## config.mk

```make
export PLATFORM = ihp-sg13g2
export DESIGN_NAME = fetch_stage
export DESIGN_NICKNAME = d
export VERILOG_FILES = /design/src/rtl/fetch_stage.sv
export SDC_FILE = /design/constraint.sdc
export NUM_CORES = 1
export LEC_CHECK = 0
export ABC_AREA = 0
export BUFFER_PORTS_ARGS = -buffer_cell sg13g2_buf_2
export CORE_ASPECT_RATIO = 0.9
export CORE_MARGIN = 20
export CORE_UTILIZATION = 40
export CTS_CLUSTER_DIAMETER = 200
export DETAILED_ROUTE_END_ITERATION = 6
export MAX_ROUTING_LAYER = Metal4
export PLACE_DENSITY_LB_ADDON = 0.15
export SETUP_SLACK_MARGIN = 0.1
export SLEW_MARGIN = 20
export SYNTH_ARGS = -nofsm -noshare
export SYNTH_HDL_FRONTEND = slang
export SYNTH_SLANG_ARGS = --single-unit
```

## constraint.sdc

```tcl
create_clock -name clk -period 2.8 [get_ports clk]
set_input_delay 0.14 -clock clk [delete_from_list [all_inputs] [get_ports clk]]
set_output_delay 0.14 -clock clk [all_outputs]
set_load 0.02 [all_outputs]
```

## src/rtl/fetch_stage.sv

```systemverilog
// Instruction-fetch stage: PC register, IF/ID pipeline register and a
// saturating stall-cycle counter for performance debug.
module fetch_stage #(
    parameter logic [31:0] RESET_PC = 32'h0000_0000,
    parameter int          CNT_W    = 16
) (
    input  logic             clk,
    input  logic             rst,
    input  logic             do_stall,
    input  logic             branch_taken,
    input  logic [31:0]      branch_target,
    input  logic [31:0]      imem_data,
    output logic [31:0]      imem_addr,
    output logic [31:0]      IF_ID_instr,
    output logic [31:0]      IF_ID_pc4,
    output logic             IF_ID_valid,
    output logic [4:0]       IF_ID_rs,
    output logic [4:0]       IF_ID_rt,
    output logic             IF_ID_memWrite,
    output logic [CNT_W-1:0] stall_cycles
);

    localparam logic [5:0] OPC_SW = 6'b101011;

    logic [31:0]      pc_q,    pc_d;
    logic [31:0]      instr_q, instr_d;
    logic [31:0]      pc4_q,   pc4_d;
    logic             valid_q, valid_d;
    logic [CNT_W-1:0] cnt_q,   cnt_d;
    logic [31:0]      pc_plus4;

    // Modulo-2^32 increment: 0xFFFF_FFFC wraps to 0 with no flag.
    assign pc_plus4 = pc_q + 32'd4;

    always_comb begin
        pc_d    = pc_q;
        instr_d = instr_q;
        pc4_d   = pc4_q;
        valid_d = valid_q;
        cnt_d   = cnt_q;
        if (do_stall) begin
            // A stall outranks a redirect; the branch is re-resolved in ID later.
            cnt_d = (&cnt_q) ? cnt_q : cnt_q + CNT_W'(1);
        end else if (branch_taken) begin
            pc_d    = branch_target & ~32'h0000_0003;
            instr_d = 32'h0;
            pc4_d   = 32'h0;
            valid_d = 1'b0;
        end else begin
            pc_d    = pc_plus4;
            instr_d = imem_data;
            pc4_d   = pc_plus4;
            valid_d = 1'b1;
        end
    end

    always_ff @(posedge clk or posedge rst) begin
        if (rst) begin
            pc_q    <= RESET_PC;
            instr_q <= 32'h0;
            pc4_q   <= 32'h0;
            valid_q <= 1'b0;
            cnt_q   <= '0;
        end else begin
            pc_q    <= pc_d;
            instr_q <= instr_d;
            pc4_q   <= pc4_d;
            valid_q <= valid_d;
            cnt_q   <= cnt_d;
        end
    end

    // Register fields the stall unit compares; forced to 0 on a bubble.
    assign imem_addr      = pc_q;
    assign IF_ID_instr    = instr_q;
    assign IF_ID_pc4      = pc4_q;
    assign IF_ID_valid    = valid_q;
    assign IF_ID_rs       = valid_q ? instr_q[25:21] : 5'd0;
    assign IF_ID_rt       = valid_q ? instr_q[20:16] : 5'd0;
    assign IF_ID_memWrite = valid_q && (instr_q[31:26] == OPC_SW);
    assign stall_cycles   = cnt_q;

endmodule

```

=== After elaboration in Yosys (flattened, before gate mapping) ===
Cells that the tools add are included.

* Memories kept: 0
* RAM bits: 0
* Input bits: 68
* Output and inout port bits: 124
* Word-level logic and storage cells: 18
* Register bits after elaboration: 113
* Latch bits: 0
* Memory bits (read-only): 0

* Equal/unequal tests: 1
* Mux-type cells: 6
* Div/mod/pow operators: 0
* Shift operators: 0
* Bitwise operators: 1
* Add/sub/neg operators: 2
* $mul: 0
* Reductions and logical operators: 3
* Order comparisons: 0

{| class="wikitable"
|+ Operator list
! cell !! count
|-
| $mux W32 || 3
|-
| $add A32 B3 Y32 const B || 1
|-
| $add A16 B1 Y16 const B || 1
|-
| $reduce_and A16 Y1 || 1
|-
| $mux W5 || 2
|-
| $eq A6 B6 Y1 const B || 1
|-
| $reduce_and A2 Y1 || 1
|-
| $logic_and A1 B1 Y1 || 1
|-
| $mux W1 || 1
|-
| $not A1 Y1 || 1
|}

=== Depth between registers and ports, before layout ===
Gate-level depths: netlist of the first run.

* Word-level depth: 3
* Mapped depth: 8
* Gate-level depth less buffers: 5

=== Least setup slack after synthesis of the first run ===
OpenSTA, ideal clock, no wires.

* Kind: reg2reg
* From: register pc_q[4] (netlist: imem_addr[4])
* To: register pc4_q[29] (netlist: IF_ID_pc4[29])
* Setup time: 0.119 ns
* Data required time: 2.681 ns
* Stages on the path, launching flop included: 8
* Arrival time: 1.256 ns
* Path slack: 1.425 ns
* Period minus slack after synthesis: 1.375 ns
* Path buffers: 2
* Cell sequence: dfrbpq_1 > buf_8 > nand4_1 > nor4_2 > buf_8 > and4_1 > mux2_1 > a21o_1

* Word-level cells in the longest chain between the ends: 2

{| class="wikitable"
|+ Ends and longest elaborated chain
! element !! RTL line !! source
|-
| start: declaration || 25 || <nowiki>logic [31:0] pc_q, pc_d;</nowiki>
|-
| start signal: assignment || 65 || <nowiki>pc_q <= pc_d;</nowiki>
|-
| $add A32 B3 Y32 || 33 || <nowiki>assign pc_plus4 = pc_q + 32'd4;</nowiki>
|-
| $mux W32 || 44 || <nowiki>end else if (branch_taken) begin</nowiki>
|-
| end signal: assignment || 67 || <nowiki>pc4_q <= pc4_d;</nowiki>
|-
| end: declaration || 27 || <nowiki>logic [31:0] pc4_q, pc4_d;</nowiki>
|}

Every way passes these cells.
A chain may end at the register's enable or synchronous reset.

=== Worst setup path after layout of the first run ===
* From: register pc_q[4] (netlist: imem_addr[4])
* To: register pc_q[22] (netlist: imem_addr[22])

* Word-level cells in the longest chain between the ends: 2

{| class="wikitable"
|+ Ends and longest elaborated chain
! element !! RTL line
|-
| $add A32 B3 Y32 || 33
|-
| $mux W32 || 44
|}

Every way passes these cells.

==> results of run 1 <==
[per-layer routing]
metal | up-vias | GRT usage, %
Metal5 | - | -
Metal3 | 63 | 14.13
Metal4 | 0 | 0
Metal1 | 2551 | -
Metal2 | 2305 | 18.45
[where the power goes]
| group | switching (mW) | internal [mW] |
|---|---|---|
| sequential | 0.129 | 2.36 |
| combinational | 0.354 | 0.256 |
| clock | 0.440 | 0.857 |
| total | 0.923 | 3.47 |
[state kept, by name, indices dropped and copies added (netlist names)]
register / cells
imem_addr: 30
IF_ID_pc4: 31
IF_ID_instr: 32
stall_cycles: 16
IF_ID_valid: 1
[Yosys cell counts]
cell type	count	share of area [%]
dfrbpq_1	110	54
a22oi_1	52	5.7
inv_1	51	2.8
o21ai_1	41	3.7
buf_1	40	2.9
nand3_1	40	3.7
nand2_1	34	2.5
a21oi_1	26	2.4
nor2_1	24	1.8
and2_1	19	1.7
nor3_1	18	1.6
xnor2_1	18	2.6
nand4_1	17	1.9
a21o_1	15	1.9
nand2b_1	14	1.3
xor2_1	12	1.8
and4_1	9	1.3
or3_1	7	0.90
and3_1	6	0.77
buf_2	6	0.55
mux2_1	5	0.91
buf_8	4	0.95
buf_4	3	0.44
a221oi_1	2	0.29
nor4_1	2	0.22
buf_16	1	0.46
nand3b_1	1	0.13
nor2_2	1	0.11
nor2b_1	1	0.091
nor4_2	1	0.22
tielo	1	0.073
[stage by stage]
stage	utilization (%)	setup WS, ps	hold WS (ps)	area, um^2
finish	52.77	1129	28.43	12550
global route	52.77	988.3	3.815	12550
CTS	52.36	1099	1.889	12450
detailed placement	48.68	1123	280.1	11580
global placement	48.68	1140	278.3	11580
floorplan	-	563.6	250.8	9932
[worst max-delay path by stage]
| stage | from | to | slack, ps | cells after the start |
|---|---|---|---|---|
| 4_1_cts | imem_addr[4] | imem_addr[22] | 1100 | 6 |
| 5_1_grt | imem_addr[4] | imem_addr[21] | 990 | 6 |
| 2_1_floorplan | rst | IF_ID_instr[0] | 560 | 1 |
| 6_report | imem_addr[4] | imem_addr[22] | 1130 | 6 |
| 3_3_place_gp | imem_addr[4] | IF_ID_pc4[29] | 1140 | 6 |
| 3_5_place_dp | imem_addr[4] | IF_ID_pc4[22] | 1120 | 6 |
[cell usage in the layout (no fill, tap or decap), types with 5 or more instances in the layout]
cell,Yosys,routed
xnor2_1,18,18
inv_1,51,53
a22oi_1,52,52
buf_2,6,187
nand2b_1,14,14
dlygate4sd3_1,0,13
nand2_1,34,34
or3_1,7,7
buf_16,1,16
a21oi_1,26,26
and3_1,6,6
a21o_1,15,15
o21ai_1,41,41
nand3_1,40,40
and2_1,19,19
nor3_1,18,18
and4_1,9,9
buf_1,40,66
xor2_1,12,12
nand4_1,17,17
dfrbpq_1,110,110
nor2_1,24,24
mux2_1,5,5
[worst max-delay path, delay by kind of cell, from the launching register on]
kind / cells / cell delay, ps
DFF: 1 / 250
and+or+nand+nor: 5 / 1080
buffers and inverters: 1 / 230
[cell families (layout without fill, tap and decap cells)]
group	after synthesis	in the layout	share of synthesized area, %
simple gates	194	194	18.18
compound gates	136	136	14.02
flops	110	110	54.31
buf+inv	105	336	8.119
xor+xnor	30	30	4.388
mux	5	5	0.9143
other cells	1	2	0.07314
[area by class of cell]
class | instances | area, um^2
Clock inverter | 2 | 10.89
Inverter | 51 | 277.6
Timing Repair Buffer | 266 | 2388
Fill cell | 1368 | 11230
Clock buffer | 17 | 749.3
Multi-Input combinational cell | 365 | 3723
Sequential cell | 110 | 5389
Tie cell | 2 | 14.52
==> results.sh, run 1 <==
export IMPL_track_usage_pct=11.14
export IMPL_synth_seq_area_share_pct=54.31
export IMPL_relSlewSlack_pct=84.63
export IMPL_clock_fmax_mhz=598.3
export IMPL_rsz0062_at_grt="no"
export IMPL_cts_tree="built"
export IMPL_vdd_ir_drop_max_mv=5.421
export IMPL_antenna_found_initial=0
export IMPL_power_mw=4.396
export IMPL_root_buffer="buf_8"
export IMPL_holdBufCountCts=7
export IMPL_drv_cap=0
export IMPL_area_growth_pct=26.47
export IMPL_violations="max-fanout violations"
export IMPL_overflow=0
export IMPL_reg2reg_depth=6
export IMPL_min_to="IF_ID_instr[10]"
export IMPL_metal2_length_mm=11.89
export IMPL_antenna_cells=0
export IMPL_setup_tns_final_ps=0
export IMPL_die_area_um2=39030
export IMPL_holdPathStages=3
export IMPL_tightest_slew_ps=385.4
export IMPL_drv_fanout=1
export IMPL_status="finished, violations left"
export IMPL_htreeDepth=4
export IMPL_dpl_cell_count=781
export IMPL_ys_ff_latch=110
export IMPL_dr_wl_metal4_um=286
export IMPL_via_count=4919
export IMPL_synthCells=581
export IMPL_drive_above_1_share_pct=25.34
export IMPL_start_kind="flip-flop"
export IMPL_cts_sinks=110
export IMPL_clk_latency_ps=300
export IMPL_wl_per_cell_um=29.44
export IMPL_cts_clk_slew_worst_paths_ps=30
export IMPL_first_pass_iters=4
export IMPL_die_h_um=189.4
export IMPL_crit_path_cell_trace="nand4_1, nor4_2, buf_1, nand4_1, or3_1, nand3_1"
export IMPL_totalWireLength_mm=23.93
export IMPL_routed_top_layer="Metal4"
export IMPL_setup_viol=0
export IMPL_cts_resized=0
export IMPL_layout_nets=881
export IMPL_hpwl_mm=19.12
export IMPL_clock_path_buffers=2
export IMPL_min_path_type="input pin to flip-flop"
export IMPL_die_w_um=206.0
export IMPL_postCtsSetupBuffers=0
export IMPL_first_iter_violations=303
export IMPL_crit_path_max_fanout=8
export IMPL_slew_violations=0
export IMPL_ff2ff_setup_slack_ps=1130
export IMPL_syn_area_um2=9925
export IMPL_max_stage_delay_ps=330
export IMPL_vias_per_cell=6.050
export IMPL_synthDistinctLibCells=31
export IMPL_r2r_end="imem_addr[22]"
export IMPL_grt_max_degree=17
export IMPL_rows=38
export IMPL_start_util_pct=41.72
export IMPL_nWellTaps=0
export IMPL_path_class="flip-flop to flip-flop"
export IMPL_grt_pass1_vias=5280
export IMPL_power_density_nw_per_um2=350.2
export IMPL_crit_top_cell="nand4_1"
export IMPL_dr_wl_metal3_mm=11.75
export IMPL_fin_cells=813
export IMPL_cts_buffers=17
export IMPL_ios=192
export IMPL_yosysWarnings=1
export IMPL_grt_pass1_wl_mm=36.09
export IMPL_leakagePower_nw=777.8
export IMPL_required_ps=2970
export IMPL_numPortBuffers=187
export IMPL_critPathArrivalTime_ps=1840
export IMPL_gp_congestion=0.7062
export IMPL_endpoint_kind="flip-flop"
export IMPL_crit_slowest_cell="nor4_2"
export IMPL_timing_rr_start="imem_addr[4]"
export IMPL_post_route_drc_count=0
export IMPL_skew_ps=13.29
export IMPL_avgSynthCellArea_um2=17.08
export IMPL_min_from="imem_data[10]"
export IMPL_hold_viol=0
export IMPL_fin_crit_ps=1671
export IMPL_coreArea_um2=23790
export IMPL_period_share_pct=59.69
export IMPL_drt_antenna_violating_nets=0
Note: power is estimated with default switching activity, not from simulation.
==> inputs of run 2 (changes only) <==
ABC_AREA = 1   (was 0)
clock period = 1.6 ns   (was 2.8 ns; I/O delays follow)
==> results.sh, run 2 <==
export IMPL_antenna_found_initial=0
export IMPL_power_density_nw_per_um2=576.0
export IMPL_ys_ff_latch=110
export IMPL_yosysWarnings=1
export IMPL_relSlewSlack_pct=87.89
export IMPL_largest_reg_flops=32
export IMPL_via_count=5072
export IMPL_first_pass_iters=4
export IMPL_setup_tns_final_ps=-11490
export IMPL_path_class="flip-flop to flip-flop"
export IMPL_drv_fanout=1
export IMPL_synth_top_area_share_pct=58.76
export IMPL_htreeDepth=4
export IMPL_nWellTaps=0
export IMPL_fin_ws_ps=-538.0
export IMPL_synth_ff_type="dfrbpq_1"
export IMPL_leakagePower_nw=627.6
export IMPL_root_buffer="buf_8"
export IMPL_cts_clk_slew_worst_paths_ps=30
export IMPL_drive_above_1_share_pct=32.34
export IMPL_vdd_ir_drop_max_mv=10.76
export IMPL_hold_viol=0
export IMPL_grt_pass1_wl_mm=35.05
export IMPL_setup_viol=42
export IMPL_area_growth_pct=51.24
export IMPL_synth_seq_area_share_pct=58.76
export IMPL_first_iter_violations=316
export IMPL_critPathArrivalTime_ps=2310
export IMPL_coreArea_um2=22290
export IMPL_clock_fmax_mhz=467.7
export IMPL_fin_crit_ps=2138
export IMPL_crit_path_max_fanout=3
export IMPL_vias_per_cell=5.207
export IMPL_synthDistinctLibCells=21
export IMPL_skew_ps=5.697
export IMPL_grt_pass1_vias=5201
export IMPL_fin_cells=974
export IMPL_antenna_cells=0
export IMPL_status="finished, violations left"
export IMPL_endpoint_kind="flip-flop"
export IMPL_cts_sinks=110
export IMPL_wl_per_cell_um=24.31
export IMPL_slew_violations=0
export IMPL_violations="max-fanout violations, negative setup slack"
export IMPL_clk_latency_ps=300
export IMPL_die_w_um=199.6
export IMPL_rsz0062_at_grt="yes"
export IMPL_die_h_um=183.7
export IMPL_synthTopCellsByArea="dfrbpq_1 59%, nand2_1 7.9%, inv_1 7.4%, a21oi_1 6.8%, nor2_1 4.1%"
export IMPL_cts_tree="built"
export IMPL_layout_nets=1029
export IMPL_layout_commonest_cell="buf_2"
export IMPL_clock_path_buffers=2
export IMPL_post_route_drc_count=0
export IMPL_period_share_pct=133.6
export IMPL_hpwl_mm=17.84
export IMPL_tightest_slew_ps=303.5
export IMPL_ios=192
export IMPL_dr_wl_metal3_mm=9.704
export IMPL_die_area_um2=36660
export IMPL_numPortBuffers=187
export IMPL_synth_common_cells="124 x inv_1, 110 x dfrbpq_1, 100 x nand2_1"
export IMPL_start_kind="flip-flop"
export IMPL_synth_area_leader_cell="dfrbpq_1"
export IMPL_dpl_cell_count=854
export IMPL_grt_max_degree=17
export IMPL_rows=37
export IMPL_min_path_type="input pin to asynchronous set/reset pin"
export IMPL_required_ps=1770
export IMPL_drt_antenna_violating_nets=0
export IMPL_yosys_cell_count_top_type="inv_1"
export IMPL_dr_wl_metal4_um=519
export IMPL_gp_congestion=0.6594
export IMPL_track_usage_pct=11.66
export IMPL_overflow=0
export IMPL_avgSynthCellArea_um2=15.49
export IMPL_mostFrequentLayoutCells="201 x buf_2, 128 x buf_1, 117 x inv_1"
export IMPL_drv_cap=0
export IMPL_synthCells=592
export IMPL_power_mw=7.990
export IMPL_syn_area_um2=9172
export IMPL_metal2_length_mm=13.45
export IMPL_totalWireLength_mm=23.68
export IMPL_start_util_pct=41.15
export IMPL_ff2ff_setup_slack_ps=-540
export IMPL_cts_buffers=17
[run 2: worst paths after layout]
| kind | from | depth (start not counted) | endpoint |
|---|---|---|---|
| max | imem_addr[4] | 17 | imem_addr[27] |
| min | rst | 2 | IF_ID_instr[4] |
| max reg2reg | imem_addr[4] | 17 | imem_addr[27] |
| min reg2reg | IF_ID_pc4[19] | 2 | IF_ID_pc4[19] |
| max in group asynchronous | rst | 4 | IF_ID_pc4[13] |
| min in group clk | branch_target[31] | 5 | imem_addr[31] |
[run 2: final cells by class]
type | instances | area (um^2)
fillers | 1175 | 8417
flip-flops and latches | 110 | 5400
repair buffers | 379 | 3707
multi-input cells | 327 | 3193
clock buffers | 30 | 843.7
inverters | 124 | 702.2
tie cells | 2 | 14.52
clock inverters | 2 | 10.89
[run 2: layer usage]
metal / global-route usage [%] / vias up / share of wire [%]
Metal5: - / - / 0
Metal4: 0.06066 / 0 / 2.2
Metal3: 12.43 / 96 / 41
Metal2: 22.26 / 2290 / 57
Metal1: - / 2686 / -
[run 2: where the power goes]
group,switching [mW],internal (mW)
registers,0.152,4.12
clock network,0.810,1.59
logic,0.751,0.563
[run 2: worst max-delay path, stage by stage, from the launching register on]
cell,delay [ps]
dfrbpq_2,190
nand3_1,120
nor3_2,100
nand4_1,160
nor3_2,120
nand4_1,190
nor3_2,130
nand4_1,170
nor3_2,120
nand4_1,120
buf_4,110
buf_1,80
buf_8,80
nor2_2,60
nor2_1,50
nor3_2,80
nor2_2,60
a22oi_1,70
[run 2: kinds of logic (layout without fill, tap and decap cells)]
family                 after synthesis  count (layout)  synth area share, %
AND/OR/NAND/NOR                    182             182                15.59
buffers and inverters              154             535                9.813
AO/OA/AOI/OAI                      131             131                13.50
flip-flops                         110             110                58.76
XOR/XNOR                            13              13                2.058
other                                1               2              0.07914
multiplexers                         1               1               0.1978
[run 2: timing repair]
item / in CTS / in global routing
setup endpoints to repair: 46 / 52
setup buffers: 11 / 18
hold buffers: 59 / 0
gates cloned: 0 / 0
gates resized for setup: 21 / 50
endpoints found under the hold margin: 59 / 0
pin swaps: 5 / 21
[run 2: stage by stage]
step                hold slack [ps]  util (%)  area (um^2)  setup slack (ps)
floorplan                     179.4         -         9301            -725.3
global placement              243.9     51.77        11540            -442.6
detailed placement            251.4     51.77        11540            -490.4
CTS                           20.35     60.66        13520            -500.6
global route                  22.64     62.24        13870            -736.3
finish                        31.40     62.24        13870            -538.0
